This run uses the IHP SG13G2 PDK with a modified .lib file. The gates' delay, capacitance and power values were changed, so the results differ from those of the original IHP SG13G2. The other PDK files (.lef, .gds, wire RC) are unchanged.

### src/rtl/uio_arb_pkg.sv
// Shared types and constants for the uio pad-bus arbiter and its helpers.
// Kept separate so future internal arbiters can reuse the pad constants.

package uio_arb_pkg;

    typedef enum logic [1:0] {
        IDLE = 2'd0,
        TURN = 2'd1,
        OWN  = 2'd2
    } arb_state_t;

    localparam logic DIR_READ  = 1'b0;
    localparam logic DIR_WRITE = 1'b1;

    localparam int UIO_W = 8;

    localparam logic [UIO_W-1:0] OE_ALL  = 8'hFF;
    localparam logic [UIO_W-1:0] OE_NONE = 8'h00;

    // Cyclic increment used to advance round-robin pointers.
    function automatic int wrap_inc(input int idx, input int n);
        return (idx + 1 >= n) ? 0 : idx + 1;
    endfunction

endpackage

### src/rtl/uio_bus_arbiter_rr_picker.sv
// Combinational round-robin picker: first set request at or after ptr, cyclically.
// Returns the winner as both a one-hot vector and an index.

module rr_picker #(
    parameter int N_REQ = 4,
    parameter int IDX_W = $clog2(N_REQ)
) (
    input  logic [N_REQ-1:0] req,
    input  logic [IDX_W-1:0] ptr,
    output logic [N_REQ-1:0] pick,
    output logic [IDX_W-1:0] idx,
    output logic             valid
);

    logic [IDX_W-1:0] cand;

    always_comb begin
        pick  = '0;
        idx   = '0;
        valid = 1'b0;
        cand  = '0;
        for (int k = 0; k < N_REQ; k++) begin
            cand = IDX_W'((int'(ptr) + k) % N_REQ);
            if (!valid && req[cand]) begin
                valid     = 1'b1;
                pick[cand] = 1'b1;
                idx       = cand;
            end
        end
    end

endmodule

### src/rtl/uio_bus_arbiter.sv
// Shares the bidirectional uio pad bus among N_REQ engines: round-robin grant,
// per-grant direction, burst limit and a pad turnaround gap. Option: UIO_ARB_PRIO0_EN.

module uio_bus_arbiter
    import uio_arb_pkg::*;
#(
    parameter int N_REQ     = 4,
    parameter int MAX_BURST = 15,
    parameter int TURN_CYC  = 1
) (
    input  logic               clk,
    input  logic               rst,
    input  logic               ena,
    input  logic [N_REQ-1:0]   req,
    input  logic [N_REQ-1:0]   dir,
    input  logic [N_REQ-1:0]   last,
    input  logic [8*N_REQ-1:0] wdata,
    output logic [N_REQ-1:0]   gnt,
    output logic               beat,
    output logic [7:0]         rdata,
    output logic               rvalid,
    input  logic [7:0]         uio_in,
    output logic [7:0]         uio_out,
    output logic [7:0]         uio_oe,
    output logic               busy
);

    localparam int IDX_W = $clog2(N_REQ);
    localparam logic [1:0] TURN_LAST = 2'((TURN_CYC > 0) ? TURN_CYC - 1 : 0);

    arb_state_t       state;
    logic [IDX_W-1:0] rr_ptr;
    logic [IDX_W-1:0] owner;
    logic             own_dir;
    logic             cur_dir;
    logic [7:0]       beat_cnt;
    logic [1:0]       turn_cnt;

    logic [N_REQ-1:0] pick_oh;
    logic [IDX_W-1:0] pick_idx;
    logic             pick_valid;

    logic [N_REQ-1:0] sel_oh;
    logic [IDX_W-1:0] sel_idx;
    logic             sel_upd_ptr;

    logic [N_REQ-1:0] owner_oh;
    logic [UIO_W-1:0] own_wdata;
    logic             own_req;
    logic             own_last;
    logic             burst_done;
    logic             release_now;

    rr_picker #(
        .N_REQ (N_REQ),
        .IDX_W (IDX_W)
    ) u_picker (
        .req   (req),
        .ptr   (rr_ptr),
        .pick  (pick_oh),
        .idx   (pick_idx),
        .valid (pick_valid)
    );

`ifdef UIO_ARB_PRIO0_EN
    // Requester 0 pre-empts the rotation and leaves the pointer untouched.
    always_comb begin
        sel_oh      = pick_oh;
        sel_idx     = pick_idx;
        sel_upd_ptr = 1'b1;
        if (req[0]) begin
            sel_oh      = N_REQ'(1);
            sel_idx     = '0;
            sel_upd_ptr = 1'b0;
        end
    end
`else
    always_comb begin
        sel_oh      = pick_oh;
        sel_idx     = pick_idx;
        sel_upd_ptr = 1'b1;
    end
`endif

    assign owner_oh  = N_REQ'(1) << owner;
    assign own_wdata = wdata[{owner, 3'b000} +: UIO_W];
    assign own_req   = req[owner];
    assign own_last  = own_req & last[owner];

    // The beat that brings the count to MAX_BURST is still transferred.
    assign burst_done  = own_req && (({1'b0, beat_cnt} + 9'd1) >= 9'(MAX_BURST));
    assign release_now = !own_req || own_last || burst_done || !ena;

    assign beat = |(req & gnt);

    always_ff @(posedge clk or posedge rst) begin
        if (rst) begin
            state    <= IDLE;
            rr_ptr   <= '0;
            owner    <= '0;
            own_dir  <= DIR_READ;
            cur_dir  <= DIR_READ;
            beat_cnt <= '0;
            turn_cnt <= '0;
            gnt      <= '0;
            uio_out  <= '0;
            uio_oe   <= OE_NONE;
            rdata    <= '0;
            rvalid   <= 1'b0;
            busy     <= 1'b0;
        end else begin
            rvalid <= 1'b0;
            unique case (state)
                IDLE: begin
                    if (ena && pick_valid) begin
                        owner   <= sel_idx;
                        own_dir <= dir[sel_idx];
                        busy    <= 1'b1;
                        if (sel_upd_ptr) begin
                            rr_ptr <= IDX_W'(wrap_inc(int'(sel_idx), N_REQ));
                        end
                        if ((dir[sel_idx] != cur_dir) && (TURN_CYC > 0)) begin
                            state    <= TURN;
                            turn_cnt <= '0;
                            gnt      <= '0;
                            uio_oe   <= OE_NONE;
                        end else begin
                            state    <= OWN;
                            cur_dir  <= dir[sel_idx];
                            beat_cnt <= '0;
                            gnt      <= sel_oh;
                            uio_oe   <= (dir[sel_idx] == DIR_WRITE) ? OE_ALL : OE_NONE;
                        end
                    end
                end

                // Pads stay released while the external side changes direction.
                TURN: begin
                    if (turn_cnt == TURN_LAST) begin
                        state    <= OWN;
                        cur_dir  <= own_dir;
                        beat_cnt <= '0;
                        gnt      <= owner_oh;
                        uio_oe   <= (own_dir == DIR_WRITE) ? OE_ALL : OE_NONE;
                    end else begin
                        turn_cnt <= turn_cnt + 2'd1;
                    end
                end

                OWN: begin
                    if (own_req) begin
                        if (own_dir == DIR_WRITE) begin
                            uio_out <= own_wdata;
                        end else begin
                            rdata  <= uio_in;
                            rvalid <= 1'b1;
                        end
                        if (beat_cnt != 8'hFF) begin
                            beat_cnt <= beat_cnt + 8'd1;
                        end
                    end
                    if (release_now) begin
                        state  <= IDLE;
                        gnt    <= '0;
                        uio_oe <= OE_NONE;
                        busy   <= 1'b0;
                    end
                end

                default: begin
                    state  <= IDLE;
                    gnt    <= '0;
                    uio_oe <= OE_NONE;
                    busy   <= 1'b0;
                end
            endcase
        end
    end

endmodule

### config.mk
export PLATFORM = ihp-sg13g2
export DESIGN_NAME = uio_bus_arbiter
export DESIGN_NICKNAME = d
export VERILOG_FILES = /design/src/rtl/uio_arb_pkg.sv /design/src/rtl/uio_bus_arbiter_rr_picker.sv /design/src/rtl/uio_bus_arbiter.sv
export SDC_FILE = /design/constraint.sdc
export NUM_CORES = 1
export LEC_CHECK = 0
export BUFFER_PORTS_ARGS = -buffer_cell sg13g2_buf_2
export CAP_MARGIN = 20
export CORE_MARGIN = 22
export CORE_UTILIZATION = 35
export DETAILED_ROUTE_END_ITERATION = 10
export LIB_FILES = /design/modified/sg13g2_stdcell_typ_1p20V_25C.lib
export PLACE_DENSITY = 0.64
export SLEW_MARGIN = 20
export SYNTH_ARGS = -nofsm -noshare
export SYNTH_HDL_FRONTEND = slang
export SYNTH_SLANG_ARGS = --single-unit
### constraint.sdc
create_clock -name clk -period 1.38 [get_ports clk]
set_input_delay 0.207 -clock clk [delete_from_list [all_inputs] [get_ports clk]]
set_output_delay 0.207 -clock clk [all_outputs]
set_load 0.02 [all_outputs]
### ihp-sg13g2_excerpts/config.mk
# Some lines of ihp-sg13g2/config.mk
# A value set with ?= is a default, which the design's own settings replace.
export DONT_USE_CELLS += \
sg13g2_lgcp_1 \
sg13g2_sighold \
sg13g2_slgcp_1 \
sg13g2_dfrbp_2
export IO_PLACER_V ?= Metal2
export IO_PLACER_H ?= Metal3
export MIN_ROUTING_LAYER    ?= Metal2
export MAX_ROUTING_LAYER    ?= Metal5
### ihp-sg13g2_excerpts/tech.lef
# Some lines of ihp-sg13g2/lef/sg13g2_tech.lef
LAYER Metal1
  TYPE ROUTING ;
  DIRECTION HORIZONTAL ;
  PITCH 0.42 ;
  WIDTH 0.16 ;
END Metal1
LAYER Metal2
  TYPE ROUTING ;
  DIRECTION VERTICAL ;
  PITCH 0.48 ;
  WIDTH 0.20 ;
END Metal2
LAYER Metal3
  TYPE ROUTING ;
  DIRECTION HORIZONTAL ;
  PITCH 0.42 ;
  WIDTH 0.20 ;
END Metal3
LAYER Metal4
  TYPE ROUTING ;
  DIRECTION VERTICAL ;
  PITCH 0.48 ;
  WIDTH 0.20 ;
END Metal4
LAYER Metal5
  TYPE ROUTING ;
  DIRECTION HORIZONTAL ;
  PITCH 0.42 ;
  WIDTH 0.20 ;
END Metal5
# Some lines of ihp-sg13g2/lef/sg13g2_stdcell.lef
SITE CoreSite
  CLASS CORE ;
  SIZE 0.48 BY 3.78 ;
END CoreSite
### ihp-sg13g2_excerpts/setRC.tcl
# Some lines of ihp-sg13g2/setRC.tcl
# kohm/um and pF/um, for estimates until the routed wires are extracted.
set_layer_rc -layer Metal2 -resistance 2.53519E-03 -capacitance 1.69121E-04
set_layer_rc -layer Metal3 -resistance 1.54329E-03 -capacitance 1.82832E-04
set_layer_rc -layer Metal4 -resistance 6.31424E-04 -capacitance 1.66454E-04
set_layer_rc -layer Metal5 -resistance 6.84051E-04 -capacitance 8.57431E-05
set_wire_rc -signal -resistance 2.07259E-03 -capacitance 1.73072E-04
set_wire_rc -clock -resistance 2.48603E-03 -capacitance 1.44812E-04
### ihp-sg13g2_excerpts/modified/cells.lib
/* Modified .lib (not the original IHP SG13G2 values) */
/* Excerpt of the modified library that the flow read. Cells: for some kinds of gate, the type with
   the most total area after synthesis (run 1). It also covers part of the worst setup path after
   layout (run 1). Some of that path's arcs have their delay table, with only the index points near
   the path's slews and loads. Of an arc's conditions, only those that set its delay on the path are
   kept. The other tables are samples, cut to their first index points. Everything else is left out.
   */
/* /design/modified/sg13g2_stdcell_typ_1p20V_25C.lib (modified) */
library (sg13g2_stdcell_typ_1p20V_25C) {
  delay_model : table_lookup;
  capacitive_load_unit (1,pf);
  leakage_power_unit : "1pW";
  time_unit : "1ns";
  voltage_unit : "1V";
  input_threshold_pct_fall : 50;
  input_threshold_pct_rise : 50;
  nom_voltage : 1.2;
  output_threshold_pct_fall : 50;
  output_threshold_pct_rise : 50;
  slew_lower_threshold_pct_fall : 20;
  slew_lower_threshold_pct_rise : 20;
  slew_upper_threshold_pct_fall : 80;
  slew_upper_threshold_pct_rise : 80;
  power_lut_template (POWER_7x7ds1) {
    variable_1 : input_transition_time;
    variable_2 : total_output_net_capacitance;
  }
  lu_table_template (TIMING_DELAY_7x7ds1) {
    variable_1 : input_net_transition;
    variable_2 : total_output_net_capacitance;
  }
  power_lut_template (passive_POWER_7x1ds1) {
    variable_1 : input_transition_time;
  }
  cell (sg13g2_a21oi_1) {
    area : 9.072;
    cell_leakage_power : 74.41;
    pin (Y) {
      direction : "output";
      function : "!((A1*A2)+B1)";
      internal_power () {
        related_pin : "B1";
        rise_power (POWER_7x7ds1) {
          index_1 ("0.0186, 0.0966");
          index_2 ("0.001, 0.0234");
          values ( \
            "0.00207249, 0.002486", \
            "0.00201756, 0.00225601" \
          );
        }
      }
    }
    pin (A1) {
      direction : "input";
      capacitance : 0.00301392;
    }
    pin (A2) {
      direction : "input";
      capacitance : 0.00304949;
    }
    pin (B1) {
      direction : "input";
      capacitance : 0.00287829;
    }
  }
  cell (sg13g2_a221oi_1) {
    area : 14.5152;
    pin (Y) {
      direction : "output";
      function : "!((A1*A2)+(B1*B2)+C1)";
      timing () {
        related_pin : "A2";
        timing_sense : negative_unate;
        timing_type : combinational;
        when : "(A1 * B1 * !B2 * !C1)";
        cell_rise (TIMING_DELAY_7x7ds1) {
          index_1 ("0.0186, 0.0966");
          index_2 ("0.001, 0.0234, 0.039, 0.0648");
          values ( \
            "0.0842209, 0.225978, 0.323411, 0.484322", \
            "0.10571, 0.24836, 0.34594, 0.507236" \
          );
        }
      }
    }
    pin (A1) {
      direction : "input";
      capacitance : 0.00296655;
    }
    pin (A2) {
      direction : "input";
      capacitance : 0.00300247;
    }
    pin (B1) {
      direction : "input";
      capacitance : 0.00292453;
    }
    pin (B2) {
      direction : "input";
      capacitance : 0.00302059;
    }
    pin (C1) {
      direction : "input";
      capacitance : 0.0028559;
    }
  }
  cell (sg13g2_and2_1) {
    area : 9.072;
    cell_leakage_power : 94.9509;
    pin (X) {
      direction : "output";
      function : "(A*B)";
    }
    pin (A) {
      direction : "input";
      capacitance : 0.00244086;
    }
    pin (B) {
      direction : "input";
      capacitance : 0.00243468;
    }
  }
  cell (sg13g2_and4_1) {
    area : 14.5152;
    pin (X) {
      direction : "output";
      function : "(A*B*C*D)";
      timing () {
        related_pin : "D";
        timing_sense : positive_unate;
        timing_type : combinational;
        cell_fall (TIMING_DELAY_7x7ds1) {
          index_1 ("0.0186, 0.0966");
          index_2 ("0.001, 0.0234");
          values ( \
            "0.0626757, 0.112274", \
            "0.0958052, 0.145812" \
          );
        }
      }
    }
    pin (A) {
      direction : "input";
      capacitance : 0.00227498;
    }
    pin (B) {
      direction : "input";
      capacitance : 0.00239596;
    }
    pin (C) {
      direction : "input";
      capacitance : 0.00239154;
    }
    pin (D) {
      direction : "input";
      capacitance : 0.00239918;
    }
  }
  cell (sg13g2_buf_1) {
    area : 7.2576;
    cell_leakage_power : 49.6426;
    pin (X) {
      direction : "output";
      function : "A";
      timing () {
        related_pin : "A";
        timing_sense : positive_unate;
        timing_type : combinational;
        cell_rise (TIMING_DELAY_7x7ds1) {
          index_1 ("0.0966, 0.174");
          index_2 ("0.001, 0.0234");
          values ( \
            "0.0506143, 0.0910291", \
            "0.0633107, 0.104175" \
          );
        }
      }
    }
    pin (A) {
      direction : "input";
      capacitance : 0.00312348;
    }
  }
  cell (sg13g2_dfrbpq_1) {
    area : 48.9888;
    cell_leakage_power : 219.522;
    pin (Q) {
      direction : "output";
      function : "IQ";
      timing () {
        related_pin : "CLK";
        timing_sense : non_unate;
        timing_type : rising_edge;
        cell_rise (TIMING_DELAY_7x7ds1) {
          index_1 ("0.0186, 0.0966");
          index_2 ("0.0234, 0.039, 0.0648");
          values ( \
            "0.206047, 0.246331, 0.31317", \
            "0.241523, 0.281915, 0.348421" \
          );
        }
      }
    }
    pin (CLK) {
      direction : "input";
      capacitance : 0.00335131;
      internal_power () {
        rise_power (passive_POWER_7x1ds1) {
          index_1 ("0.0186, 0.0966");
          values ( \
            "0.00950025, 0.00916803" \
          );
        }
      }
    }
    pin (D) {
      direction : "input";
      capacitance : 0.00171774;
    }
    pin (RESET_B) {
      direction : "input";
      capacitance : 0.00615486;
    }
    ff (IQ,IQN) {
      clear : "RESET_B'";
      clocked_on : "CLK";
      next_state : "D";
    }
  }
  cell (sg13g2_inv_1) {
    area : 5.4432;
    cell_leakage_power : 23.3112;
    pin (Y) {
      direction : "output";
      function : "!(A)";
      timing () {
        related_pin : "A";
        timing_sense : negative_unate;
        timing_type : combinational;
        cell_rise (TIMING_DELAY_7x7ds1) {
          index_1 ("0.0186, 0.0966, 0.174");
          index_2 ("0.001, 0.0234, 0.039");
          values ( \
            "0.0150122, 0.0619747, 0.09354", \
            "0.0290784, 0.0929867, 0.12581", \
            "0.0361053, 0.117552, 0.154203" \
          );
        }
      }
    }
    pin (A) {
      direction : "input";
      capacitance : 0.00381371;
    }
  }
  cell (sg13g2_mux2_1) {
    area : 18.144;
    pin (X) {
      direction : "output";
      function : "(!S*A0)+(S*A1)";
      timing () {
        related_pin : "S";
        timing_sense : negative_unate;
        timing_type : combinational;
        when : "(A0 * !A1)";
        cell_fall (TIMING_DELAY_7x7ds1) {
          index_1 ("0.174, 0.3294");
          index_2 ("0.001, 0.0234");
          values ( \
            "0.137219, 0.183999", \
            "0.158885, 0.205732" \
          );
        }
      }
    }
    pin (A0) {
      direction : "input";
      capacitance : 0.00311422;
    }
    pin (A1) {
      direction : "input";
      capacitance : 0.00323076;
    }
    pin (S) {
      direction : "input";
      capacitance : 0.00565635;
    }
  }
  cell (sg13g2_mux4_1) {
    area : 38.1024;
    cell_leakage_power : 172.041;
    pin (X) {
      direction : "output";
      function : "(A0*(!S0*!S1))+(A1*(S0*!S1))+(A2*(!S0*S1))+(A3*(S0*S1))";
      internal_power () {
        related_pin : "S1";
        rise_power (POWER_7x7ds1) {
          index_1 ("0.0186, 0.0966, 0.174");
          index_2 ("0.001, 0.0234");
          values ( \
            "0.0075852, 0.00789038", \
            "0.00788447, 0.00825412", \
            "0.00816186, 0.00844144" \
          );
        }
      }
    }
    pin (A0) {
      direction : "input";
      capacitance : 0.00311629;
    }
    pin (A1) {
      direction : "input";
      capacitance : 0.00309091;
    }
    pin (A2) {
      direction : "input";
      capacitance : 0.00311478;
    }
    pin (A3) {
      direction : "input";
      capacitance : 0.00318395;
    }
    pin (S0) {
      direction : "input";
      capacitance : 0.00923863;
    }
    pin (S1) {
      direction : "input";
      capacitance : 0.00562022;
    }
  }
  cell (sg13g2_nand2_1) {
    area : 7.2576;
    cell_leakage_power : 34.1232;
    pin (Y) {
      direction : "output";
      function : "!(A*B)";
      timing () {
        related_pin : "A";
        timing_sense : negative_unate;
        timing_type : combinational;
        cell_rise (TIMING_DELAY_7x7ds1) {
          index_1 ("0.0186, 0.0966");
          index_2 ("0.001, 0.0234");
          values ( \
            "0.0122677, 0.0469046", \
            "0.023601, 0.069937" \
          );
        }
      }
    }
    pin (A) {
      direction : "input";
      capacitance : 0.00380943;
    }
    pin (B) {
      direction : "input";
      capacitance : 0.00393112;
    }
  }
  cell (sg13g2_nor2_1) {
    area : 7.2576;
    cell_leakage_power : 41.4618;
    pin (Y) {
      direction : "output";
      function : "!(A+B)";
    }
    pin (A) {
      direction : "input";
      capacitance : 0.00398329;
    }
    pin (B) {
      direction : "input";
      capacitance : 0.00382397;
    }
  }
  cell (sg13g2_nor3_2) {
    area : 16.3296;
    pin (Y) {
      direction : "output";
      function : "!(A+B+C)";
      timing () {
        related_pin : "B";
        timing_sense : negative_unate;
        timing_type : combinational;
        cell_rise (TIMING_DELAY_7x7ds1) {
          index_1 ("0.0186, 0.0966");
          index_2 ("0.001, 0.0468");
          values ( \
            "0.0388185, 0.161637", \
            "0.0535462, 0.179093" \
          );
        }
      }
    }
    pin (A) {
      direction : "input";
      capacitance : 0.00754519;
    }
    pin (B) {
      direction : "input";
      capacitance : 0.00753486;
    }
    pin (C) {
      direction : "input";
      capacitance : 0.00729912;
    }
  }
  cell (sg13g2_o21ai_1) {
    area : 9.072;
    cell_leakage_power : 100.046;
    pin (Y) {
      direction : "output";
      function : "!((A1+A2)*B1)";
      timing () {
        related_pin : "A1";
        timing_sense : negative_unate;
        timing_type : combinational;
        cell_fall (TIMING_DELAY_7x7ds1) {
          index_1 ("0.0186, 0.0966");
          index_2 ("0.001, 0.0234");
          values ( \
            "0.0250251, 0.0763474", \
            "0.0395346, 0.0953397" \
          );
        }
      }
    }
    pin (A1) {
      direction : "input";
      capacitance : 0.00370871;
    }
    pin (A2) {
      direction : "input";
      capacitance : 0.00367466;
    }
    pin (B1) {
      direction : "input";
      capacitance : 0.00353059;
    }
  }
  cell (sg13g2_or2_1) {
    area : 9.072;
    cell_leakage_power : 70.0859;
    pin (X) {
      direction : "output";
      function : "(A+B)";
      timing () {
        related_pin : "A";
        timing_sense : positive_unate;
        timing_type : combinational;
        cell_rise (TIMING_DELAY_7x7ds1) {
          index_1 ("0.0186, 0.0966, 0.174");
          index_2 ("0.001, 0.0234");
          values ( \
            "0.0428387, 0.0929792", \
            "0.0710831, 0.121621", \
            "0.0892977, 0.140497" \
          );
        }
      }
    }
    pin (A) {
      direction : "input";
      capacitance : 0.00362906;
    }
    pin (B) {
      direction : "input";
      capacitance : 0.00337677;
    }
  }
  cell (sg13g2_xnor2_1) {
    area : 14.5152;
    cell_leakage_power : 74.0115;
    pin (Y) {
      direction : "output";
      function : "!(A^B)";
      timing () {
        related_pin : "A";
        timing_sense : non_unate;
        timing_type : combinational;
        cell_rise (TIMING_DELAY_7x7ds1) {
          index_1 ("0.0186, 0.0966, 0.174");
          index_2 ("0.001, 0.0234");
          values ( \
            "0.0342695, 0.117441", \
            "0.0516208, 0.137707", \
            "0.0623997, 0.155211" \
          );
        }
      }
    }
    pin (A) {
      direction : "input";
      capacitance : 0.00730833;
    }
    pin (B) {
      direction : "input";
      capacitance : 0.0066148;
    }
  }
}
(results with the modified .lib)
# Use of the excerpt's cells after synthesis (run 1)
# synth_cell_usage
cell_type	count	total_area_um2
dfrbpq_1	41	2008.5
mux4_1	11	419.1
mux2_1	22	399.2
a21oi_1	24	217.7
o21ai_1	17	154.2
nand2_1	14	101.6
nor2_1	14	101.6
inv_1	15	81.6
buf_1	10	72.6
and2_1	7	63.5
a221oi_1	3	43.5
xnor2_1	3	43.5
and4_1	2	29.0
or2_1	2	18.1
nor3_2	1	16.3
types not in the excerpt (17)	62	672.8
total	248	4443.2

# Cell delays on the worst setup path of the routed design (run 1)
# Loads are pin plus wire capacitance. Wire resistance can move a delay away from a plain table lookup.
# layout_launch
kind	reg2reg
launch_clock_arrival_ns	0.1408
# layout_path_arcs
cell_type	pins	edge_in_out	input_wire_delay_ns	in_slew_ns	load_pF	arc_delay_ns	t_out_ns
dfrbpq_1	CLK to Q	rise to rise	0.0000	0.0307	0.0310	0.2310	0.3718
buf_1	A to X	rise to rise	0.0002	0.1220	0.0172	0.0841	0.4561
o21ai_1	A1 to Y	rise to fall	0.0001	0.0483	0.0038	0.0372	0.4935
a221oi_1	A2 to Y	fall to rise	0.0000	0.0240	0.0252	0.2388	0.7323
mux2_1	S to X	rise to fall	0.0003	0.2609	0.0093	0.1666	0.8993
and4_1	D to X	fall to fall	0.0001	0.0366	0.0087	0.0873	0.9867
nor3_2	B to Y	fall to rise	0.0000	0.0329	0.0443	0.1576	1.1444
a21oi_1	A1 to Y	rise to fall	0.0005	0.1810	0.0036	0.0730	1.2180
# layout_path_end
arrival_ns	1.2180
required_ns	1.4069
slack_ns	0.1889

(results with the modified .lib)
==> results of run 1 <==
sequential cells by signal, summed over array words and instances (netlist names), 2 cells and up:
register and cells:
rr_ptr 2, gnt 4, turn_cnt 2, rdata 8, uio_out 8, beat_cnt 8, owner 2, state 2
report_power, final:
| part | switching, mW | internal (mW) | total, mW |
|---|---|---|---|
| Combinational | 1.17 | 0.921 | 2.09 |
| Clock | 0.326 | 0.193 | 0.519 |
| Sequential | 0.305 | 1.99 | 2.30 |
per-layer routing:
layer / track usage / wire length (µm)
Metal2: 0.128 / 5100
Metal4: 0 / 136
Metal5: 0 / 0
Metal3: 0.0929 / 4680
through the flow:
step / power (mW) / cells / utilization / setup slack (ps)
after floorplan: 3.83 / 248 / - / 351
after global placement: 4.38 / 336 / 0.422 / 225
after detailed placement: 4.42 / 336 / 0.422 / 202
after CTS: 4.96 / 352 / 0.438 / 188
after global routing: 5.22 / 352 / 0.438 / 86.2
final: 4.91 / 352 / 0.438 / 189
logic make-up after synthesis:
logic type      Yosys count  share of synthesized area
simple gates             77                      0.156
compound gates           57                      0.127
flops                    41                      0.452
mux                      35                      0.193
buf+inv                  35                     0.0613
xor+xnor                  3                    0.00980
cell usage after synthesis:
library cell   number  area share
a21o_1              5       0.014
a21oi_1            24       0.049
a221oi_1            3      0.0098
a22oi_1             8       0.020
and2_1              7       0.014
and3_1              1      0.0029
and4_1              2      0.0065
buf_1              10       0.016
buf_2               5       0.010
buf_4               4       0.013
dfrbpq_1           41        0.45
dlygate4sd1_1       1      0.0033
inv_1              15       0.018
mux2_1             22       0.090
mux2_2              2      0.0090
mux4_1             11       0.094
nand2_1            14       0.023
nand2b_1            6       0.012
nand2b_2            1      0.0033
nand3_1             7       0.014
nand3b_1            1      0.0029
nand4_1             5       0.012
nor2_1             14       0.023
nor2_2              1      0.0025
nor2b_1             9       0.018
nor3_1              3      0.0061
nor3_2              1      0.0037
nor4_1              2      0.0049
o21ai_1            17       0.035
or2_1               2      0.0041
or2_2               1      0.0025
xnor2_1             3      0.0098
placed cells by master, fill, tap and decap left out, types with 2 or more instances in the layout:
cell type,synthesis,routed
a22oi_1,8,8
nor3_1,3,3
buf_4,4,9
nor4_1,2,2
and4_1,2,2
inv_1,15,15
dfrbpq_1,41,41
nand2b_1,6,6
nand4_1,5,5
nand3_1,7,7
a221oi_1,3,3
buf_2,5,93
nand2_1,14,14
mux2_1,22,22
mux2_2,2,2
nor2_1,14,14
nor2b_1,9,9
mux4_1,11,11
a21o_1,5,5
buf_1,10,22
o21ai_1,17,17
or2_1,2,2
a21oi_1,24,24
xnor2_1,3,3
and2_1,7,7
worst max path at each step:
stage | to | slack [ps] | depth (start not counted)
2_1_floorplan | gnt[1] | 350 | 8
3_3_place_gp | beat_cnt[6] | 220 | 8
3_5_place_dp | beat_cnt[1] | 200 | 8
4_1_cts | beat_cnt[1] | 190 | 7
5_1_grt | beat_cnt[1] | 90 | 7
6_report | beat_cnt[1] | 190 | 7
layout make-up:
cell class | instances | share of cell area
multi-input combinational | 172 | 0.401
sequential | 41 | 0.373
timing repair buffer | 108 | 0.174
clock buffer | 16 | 0.0360
inverter | 15 | 0.0152
critical path: cells and delay by family (launching register included):
family / cells / cell delay [ps]
compound gates: 3 / 350
mux: 1 / 170
flops: 1 / 230
buf+inv: 1 / 80
simple gates: 2 / 250
==> impl_metrics.csv, run 1 <==
group,metric,value,unit
floorplan,die_h,157,µm
worst_setup_path,reg2regPathDepth,7,
clocking,cts.htree.levels,3,
synthesis,synth_seq_cells,41,
place,dp_hpwl,7930,µm
final_layout,final_layout_size_suffix_gt1_frac,0.307,
sta,fin_crit,1190,ps
route,ant_nets,0,
final_layout,finish.net_count,402,
clocking,clockBufferDepth,2,
final_layout,number_of_fill_cells_in_the_layout,749,
sta,maxSlewHeadroom,0.896,
floorplan,core_area,12300,µm²
floorplan,initial_utilization,0.361,
place,finalWeightedCongestion,0.570,
grt,grt_start_max_net_pins,9,
route,wl_per_cell,28.2,µm
sta,final.period_utilization,0.863,
grt,antenna_violations_before_repair,0,
clocking,cts_inserted_buffers,9,
worst_setup_path,cp-end-kind,"register",
sta,worst_clock_skew,3.17,ps
final_layout,seqCellArea,2010,µm²
final_layout,area.growth.synth_to_final,21.2,%
synthesis,ys_types,32,
min_path,min_delay_startpoint,"uio_in[7]",
clocking,cts_tree,"done",
synthesis,syn-cell-area,4440,µm²
clocking,worst_skew_pair.late_latency,140,ps
min_path,type_of_the_tightest_min_delay_check,"primary input to register",
route,routed_wl,9920,µm
sta,worst-slew-pin-transition,261,ps
final_layout,layout.cell_area.non_filler,5390,µm²
clocking,cts-root-buf,"buf_4",
worst_setup_path,cp_slowest_stage_delay,240,ps
run_status,run_status,"completed",
route,detailedRoute.firstIterationViolations,77,
clocking,clkSinkCount,41,
floorplan,design.portCount,86,
floorplan,die_area,24500,µm²
clocking,clock_slew_at_reported_path_ffs,30,ps
place,dpl-instance-area,5190,µm²
clocking,hold_buffers,0,
worst_setup_path,timing.reg2reg.setup_slack,190,ps
worst_setup_path,critical_path_fanout_max,8,
sta,final_max_slew_viol_count,0,
worst_setup_path,arrival,1220,ps
floorplan,tap_cells,0,
final_layout,multiInputGateArea,2160,µm²
worst_setup_path,worstReg2RegStart,"rr_ptr[0]",
sta,achievable-frequency,0.840,GHz
sta,finalHoldViolations,0,
worst_setup_path,crit-reg2reg-capture,"beat_cnt[1]",
grt,track_usage,0.0542,
route,drt_pre_antenna_iters,4,
worst_setup_path,crit_required,1410,ps
synthesis,synthesis.area_per_instance,17.9,µm²
place,number_of_buffers_inserted_by_port_buffering,85,
sta,drv_fanout,0,
run,max_capacitance_violation_count,0,
min_path,hold_path_depth,2,
floorplan,row_count,29,
pwr,total_leakage_power,224,nW
route,viasPerCell,6.01,
worst_setup_path,cp-start-kind,"register",
clocking,post_cts_resized,0,
worst_setup_path,worst_setup_path_startpoint,"rr_ptr[0]",
grt,overflow,0,
pwr,irDropWorstVdd,9100,µV
synthesis,synthesis.yosys.warnings,1,
min_path,min_to,"rdata[7]",
route,drc,0,
clocking,cts_post_setup_buffers_inserted,0,
worst_setup_path,critical-path-slowest-cell,"a221oi_1",
worst_setup_path,cp_cell_sequence,"buf_1, o21ai_1, a221oi_1, mux2_1, and4_1, nor3_2, a21oi_1",
synthesis,synth-seq-area-share,0.452,
synthesis,syn_inst,248,
sta,timing.setup.tns,0,ps
route,vias_after_detailed_routing,2117,
pwr,power.density_cell_area,912,nW/µm²
worst_setup_path,crit_type,"register to register",
grt,global_route_wire_length_before_repair,14700,µm
final_layout,antenna-diode-count,0,
sta,number_of_setup_violations_in_the_final_report,0,
sta,worst_hold_slack,203,ps
sta,grt_setup_unrepaired,"false",
synthesis,synth_fp_nets,303,
floorplan,chip_width,157,µm
grt,via_count_of_the_first_global_routing_pass,2204,
(Power assumes the default switching activity.)
==> run 2, diff against run 1 <==
--- a/config.mk
+++ b/config.mk
@@ -5,13 +5,14 @@
 export SDC_FILE = /design/constraint.sdc
 export NUM_CORES = 1
 export LEC_CHECK = 0
+export ABC_AREA = 1
 export BUFFER_PORTS_ARGS = -buffer_cell sg13g2_buf_2
 export CAP_MARGIN = 20
 export CORE_MARGIN = 22
 export CORE_UTILIZATION = 35
 export DETAILED_ROUTE_END_ITERATION = 10
 export LIB_FILES = /design/modified/sg13g2_stdcell_typ_1p20V_25C.lib
-export PLACE_DENSITY = 0.64
+export PLACE_DENSITY = 0.63
 export SLEW_MARGIN = 20
 export SYNTH_ARGS = -nofsm -noshare
 export SYNTH_HDL_FRONTEND = slang
(results with the modified .lib)
==> impl_metrics.csv, run 2 <==
group,metric,value,unit
place,finalWeightedCongestion,0.616,
final_layout,mostFrequentLayoutCell,"nand2_1",
pwr,switchingPower,2.53,mW
sta,final_max_slew_viol_count,0,
final_layout,area.growth.synth_to_final,19.4,%
clocking,post_cts_resized,0,
sta,worst_slack,126,ps
clocking,cts_inserted_buffers,9,
run_status,run_status,"completed",
synthesis,yosys.area_share.xor_xnor,0,
sta,achievable-frequency,0.797,GHz
place,number_of_buffers_inserted_by_port_buffering,85,
sta,drv_fanout,0,
synthesis,synth_largest_area_cell,"dfrbpq_1",
pwr,irDropWorstVdd,21200,µV
grt,global_route_wire_length_before_repair,17200,µm
worst_setup_path,crit_type,"register to register",
clocking,cts-root-buf,"buf_4",
pwr,power.density_cell_area,955,nW/µm²
clocking,cts_post_setup_buffers_inserted,0,
place,pre_cts_ws,143,ps
floorplan,chip_width,160,µm
pwr,total_leakage_power,236,nW
route,drt_pre_antenna_iters,4,
final_layout,number_of_fill_cells_in_the_layout,871,
floorplan,design.portCount,86,
sta,maxSlewHeadroom,0.900,
pwr,p_seq_frac,0.409,
pwr,clkPwrFrac,0.097,
route,vias_after_detailed_routing,2571,
route,routed_wl,11100,µm
worst_setup_path,critical_path_fanout_max,8,
synthesis,synth_fp_nets,409,
worst_setup_path,cp-end-kind,"register",
floorplan,core_area,13200,µm²
clocking,cts_tree,"done",
final_layout,layout_top_registers,"beat_cnt (8), rdata (8), uio_out (8)",
floorplan,initial_utilization,0.359,
grt,overflow,0,
place,dp_hpwl,9150,µm
synthesis,synth_compound_area_frac,0.0594,
final_layout,antenna-diode-count,0,
min_path,type_of_the_tightest_min_delay_check,"primary input to register",
sta,timing.setup.tns,0,ps
run,max_capacitance_violation_count,0,
worst_setup_path,arrival,1290,ps
pwr,intPower,2.87,mW
final_layout,multiInputGateArea,2300,µm²
sta,worst-slew-pin-transition,250,ps
clocking,worst_skew_pair.late_latency,140,ps
synthesis,yosys-top-cells-count,"nand2_1 (117), dfrbpq_1 (41), inv_1 (34)",
synthesis,syn_inst,354,
worst_setup_path,cp-start-kind,"register",
pwr,switching_share,0.468,
sta,grt_setup_unrepaired,"false",
route,ant_nets,0,
route,viasPerCell,5.61,
grt,track_usage,0.0591,
floorplan,tap_cells,0,
synthesis,yosys-mux-area-fraction,0.0613,
synthesis,synth_top_flop_cell,"dfrbpq_1",
floorplan,row_count,30,
synthesis,ys_top_cells_by_area,"dfrbpq_1 (42%), nand2_1 (18%), mux2_1 (6.1%)",
final_layout,seqCellArea,2010,µm²
synthesis,top_count_cell_post_synth,"nand2_1",
worst_setup_path,critical-path-slowest-cell,"dfrbpq_1",
clocking,clock_slew_at_reported_path_ffs,30,ps
floorplan,die_area,25700,µm²
synthesis,ys_types,26,
sta,finalHoldViolations,0,
route,detailedRoute.firstIterationViolations,81,
final_layout,finish.net_count,508,
sta,worst_clock_skew,2.77,ps
sta,fin_crit,1250,ps
synthesis,yosysTopAreaCellShare,0.424,
synthesis,synthesis.yosys.warnings,1,
worst_setup_path,cp_slowest_stage_delay,290,ps
floorplan,die_h,160,µm
final_layout,final_layout_size_suffix_gt1_frac,0.269,
grt,grt_start_max_net_pins,9,
grt,antenna_violations_before_repair,0,
synthesis,synth_comb_area_leader,"simple AND/OR/NAND/NOR gates",
synthesis,syn-cell-area,4730,µm²
route,drc,0,
synthesis,synthesis.area_per_instance,13.4,µm²
sta,final.period_utilization,0.909,
pwr,fin_total_pwr,5.40,mW
pwr,share_comb_of_total_power,0.494,
synthesis,synth_seq_cells,41,
worst_setup_path,cell_repeated_most_along_the_worst_path,"nand2_1",
clocking,cts.htree.levels,3,
sta,number_of_setup_violations_in_the_final_report,0,
final_layout,mostFrequentLayoutCells,"nand2_1 (117), buf_2 (94), dfrbpq_1 (41)",
clocking,hold_buffers,0,
worst_setup_path,cp_cell_sequence,"buf_1, nand2_1, nand2_1, nand2_1, nand2_2, inv_1, nand2_2, nand3_1, nand2_2, nand2_1, nand3_1, nand2_2, nand2_2, nand3_1, nand3_1, buf_1, nand2_1, nand2_1",
synthesis,synth-seq-area-share,0.424,
synthesis,yosys.area_share.simple,0.365,
clocking,clockBufferDepth,2,
clocking,clkSinkCount,41,
worst_setup_path,crit_required,1420,ps
route,wl_per_cell,24.3,µm
grt,via_count_of_the_first_global_routing_pass,2734,
run 2: cell count changes after synthesis, sizes merged, moves of 5 or more:
cell,delta
nand2,+115
inv,+25
a21oi,-14
nand3,+14
nand4,+14
nor2,+14
mux4,-11
a22oi,-8
mux2,-8
and2,-6
nor2b,-6
nand2b,-5
run 2: layer usage:
layer | routed length, µm | global-route usage | vias up
Metal5 | 0 | 0 | -
Metal1 | - | - | 1376
Metal3 | 5360 | 0.0983 | 20
Metal4 | 128 | 0 | 0
Metal2 | 5650 | 0.143 | 1175
run 2: layout make-up:
type,instances,area share
clock buffers,16,0.0343
inverters,40,0.0424
multi-input cells,257,0.407
flip-flops and latches,41,0.355
repair buffers,104,0.161
run 2: kinds of logic (layout without fill, tap and decap cells):
group | after synthesis | after routing
compound gates | 29 | 29
buf+inv | 56 | 160
flops | 41 | 41
simple gates | 212 | 212
mux | 16 | 16
run 2: metrics by stage:
stage	hold slack, ps	area (µm²)	util	instances
6_report	199	5650	0.429	458
3_5_place_dp	232	5460	0.414	442
3_3_place_gp	230	5460	0.414	442
4_1_cts	192	5650	0.429	458
2_1_floorplan	222	4730	-	354
5_1_grt	180	5650	0.429	458
run 2: critical path: cells and delay by family (launching register included):
| family | cells | cell delay [ps] |
|---|---|---|
| buffers and inverters | 3 | 270 |
| DFF | 1 | 290 |
| and+or+nand+nor | 15 | 600 |
run 2: power by group through the flow:
| stage | clock [mW] | sequential (mW) | combinational [mW] |
|---|---|---|---|
| floorplan | 0 | 2.33 | 1.86 |
| global placement | 0 | 2.21 | 2.65 |
| detailed placement | 0 | 2.22 | 2.67 |
| CTS | 0.543 | 2.21 | 2.69 |
| global route | 0.592 | 2.24 | 2.97 |
| finish | 0.526 | 2.21 | 2.67 |
run 2: final timing paths:
check,cells past startpoint,startpoint,slack [ps],endpoint
setup / recovery,18,rr_ptr[0],130,beat_cnt[7]
max in group asynchronous,4,rst,760,uio_out[5]
min in group asynchronous,2,rst,340,rdata[7]
hold reg to reg,2,beat_cnt[6],240,beat_cnt[6]
setup reg to reg,18,rr_ptr[0],130,beat_cnt[7]
hold / removal,2,uio_in[0],200,rdata[0]
==> run 3, diff against run 2 <==
--- a/config.mk
+++ b/config.mk
@@ -6,13 +6,13 @@
 export NUM_CORES = 1
 export LEC_CHECK = 0
 export ABC_AREA = 1
-export BUFFER_PORTS_ARGS = -buffer_cell sg13g2_buf_2
 export CAP_MARGIN = 20
 export CORE_MARGIN = 22
 export CORE_UTILIZATION = 35
 export DETAILED_ROUTE_END_ITERATION = 10
+export DONT_BUFFER_PORTS = 1
 export LIB_FILES = /design/modified/sg13g2_stdcell_typ_1p20V_25C.lib
-export PLACE_DENSITY = 0.63
+export PLACE_DENSITY = 0.56
 export SLEW_MARGIN = 20
 export SYNTH_ARGS = -nofsm -noshare
 export SYNTH_HDL_FRONTEND = slang
(results with the modified .lib)
==> impl_metrics.csv, run 3 (same netlist as run 2, synthesis figures left out) <==
group,metric,value,unit
place,number_of_buffers_inserted_by_port_buffering,0,
route,drt_pre_antenna_iters,4,
clocking,cts_inserted_buffers,9,
sta,final_max_slew_viol_count,0,
clocking,worst_skew_pair.late_latency,140,ps
clocking,clkSinkCount,41,
grt,overflow,0,
route,metal4RoutedLength,85,µm
run,max_capacitance_violation_count,0,
floorplan,initial_utilization,0.359,
sta,maxSlewHeadroom,0.828,
final_layout,multiInputGateArea,2300,µm²
final_layout,antenna-diode-count,0,
clocking,cts_tree,"done",
pwr,power.density_cell_area,1050,nW/µm²
grt,antenna_violations_before_repair,0,
worst_setup_path,crit_type,"register to register",
min_path,type_of_the_tightest_min_delay_check,"primary input to register",
floorplan,die_area,25700,µm²
run_status,run_status,"completed",
sta,worst_clock_skew,3.81,ps
route,detailedRoute.firstIterationViolations,104,
worst_setup_path,crit_required,1410,ps
min_path,hold_path_depth,1,
place,dp_cells,358,
sta,finalHoldViolations,0,
final_layout,layout_top_registers,"beat_cnt (8), rdata (8), uio_out (8)",
final_layout,finish.net_count,425,
floorplan,row_count,30,
final_layout,layout.cells.non_filler,375,
clocking,clock_slew_at_reported_path_ffs,30,ps
final_layout,final_layout_size_suffix_gt1_frac,0.101,
final_layout,number_of_fill_cells_in_the_layout,879,
floorplan,tap_cells,0,
floorplan,die_h,160,µm
sta,final.period_utilization,0.912,
route,route.metal3.wl,5040,µm
route,viasPerCell,6.23,
grt,via_count_of_the_first_global_routing_pass,2455,
grt,global_route_wire_length_before_repair,15500,µm
worst_setup_path,cp-end-kind,"register",
clocking,cts-root-buf,"buf_4",
sta,achievable-frequency,0.794,GHz
grt,track_usage,0.0540,
sta,drv_fanout,0,
sta,grt_setup_unrepaired,"false",
worst_setup_path,critical_path_fanout_max,8,
sta,number_of_setup_violations_in_the_final_report,0,
sta,fin_crit,1260,ps
place,dp_hpwl,8250,µm
clocking,post_cts_resized,0,
route,vias_after_detailed_routing,2336,
route,drc,0,
clocking,cts.htree.levels,3,
final_layout,layout.cell_area.non_filler,4900,µm²
place,finalWeightedCongestion,0.593,
final_layout,mostFrequentLayoutCell,"nand2_1",
final_layout,area.growth.synth_to_final,3.56,%
sta,worst_hold_slack,162,ps
pwr,irDropWorstVdd,19000,µV
pwr,total_leakage_power,257,nW
sta,timing.setup.tns,0,ps
route,routed_wl,10100,µm
floorplan,core_area,13200,µm²
pwr,fin_total_pwr,5.17,mW
final_layout,seqCellArea,2010,µm²
route,wl_per_cell,26.9,µm
place,dpl-instance-area,4690,µm²
route,ant_nets,0,
sta,worst-slew-pin-transition,431,ps
route,sum_of_routed_wire_segments_on_metal2,4980,µm
worst_setup_path,cp-start-kind,"register",
floorplan,chip_width,160,µm
grt,grt_start_max_net_pins,9,
floorplan,design.portCount,86,
final_layout,mostFrequentLayoutCells,"nand2_1 (117), dfrbpq_1 (41), inv_1 (34)",
worst_setup_path,arrival,1290,ps
clocking,clockBufferDepth,2,
worst_setup_path,reg2regPathDepth,18,
==> run 3: cell types whose count changed in the layout (fill, tap and decap cells not counted) <==
cell   change
buf_1      +2
buf_2     -86
buf_4      +1
==> run 3: critical path, stage by stage, from the launching register on <==
cell and delay (ps):
dfrbpq_1 290, buf_2 100, nand2_1 30, nand2_1 40
nand2_1 50, nand2_2 30, inv_1 40, nand2_2 30
nand3_1 80, nand2_2 40, nand2_1 30, nand3_1 40
nand2_2 40, nand2_2 20, nand3_1 130, nand3_1 50
buf_4 70, nand2_1 30, nand2_1 20
==> run 3: repair_timing <==
| action | in CTS | in global routing |
|---|---|---|
| hold buffers | 0 | 0 |
| endpoints found under the setup margin | 0 | 8 |
| setup buffers | 0 | 1 |
==> run 3: cell type report <==
| class | count | area share |
|---|---|---|
| Multi-Input combinational cell | 257 | 0.469 |
| Sequential cell | 41 | 0.410 |
| Inverter | 40 | 0.0489 |
| Clock buffer | 16 | 0.0396 |
| Timing Repair Buffer | 21 | 0.0329 |
==> run 3: routing by layer <==
metal	track usage	vias to the layer above	share of wire
Metal1	-	1213	-
Metal2	0.122	1089	0.49
Metal3	0.0964	34	0.50
Metal4	0	0	0.0084
Metal5	0	-	0
==> run 3: per-stage QoR <==
step	util	worst slack (ps)
finish	0.372	121
global route	0.372	14.5
CTS	0.371	92.0
detailed placement	0.356	98.9
global placement	0.356	124
floorplan	-	334
==> run 3: path summary, 6_finish.rpt <==
path / start / end / slack (ps)
worst max-delay path: rr_ptr[0] / beat_cnt[0] / 120
worst min-delay path: uio_in[5] / rdata[5] / 160
worst max register to register: rr_ptr[0] / beat_cnt[0] / 120
worst min register to register: beat_cnt[6] / beat_cnt[6] / 240
max in group asynchronous: rst / uio_out[1] / 800
min in group asynchronous: rst / beat_cnt[6] / 310
==> run 3: power by group <==
group	internal, mW	switching (mW)
clock network	0.193	0.326
registers	1.96	0.444
logic	0.595	1.65
total	2.75	2.42
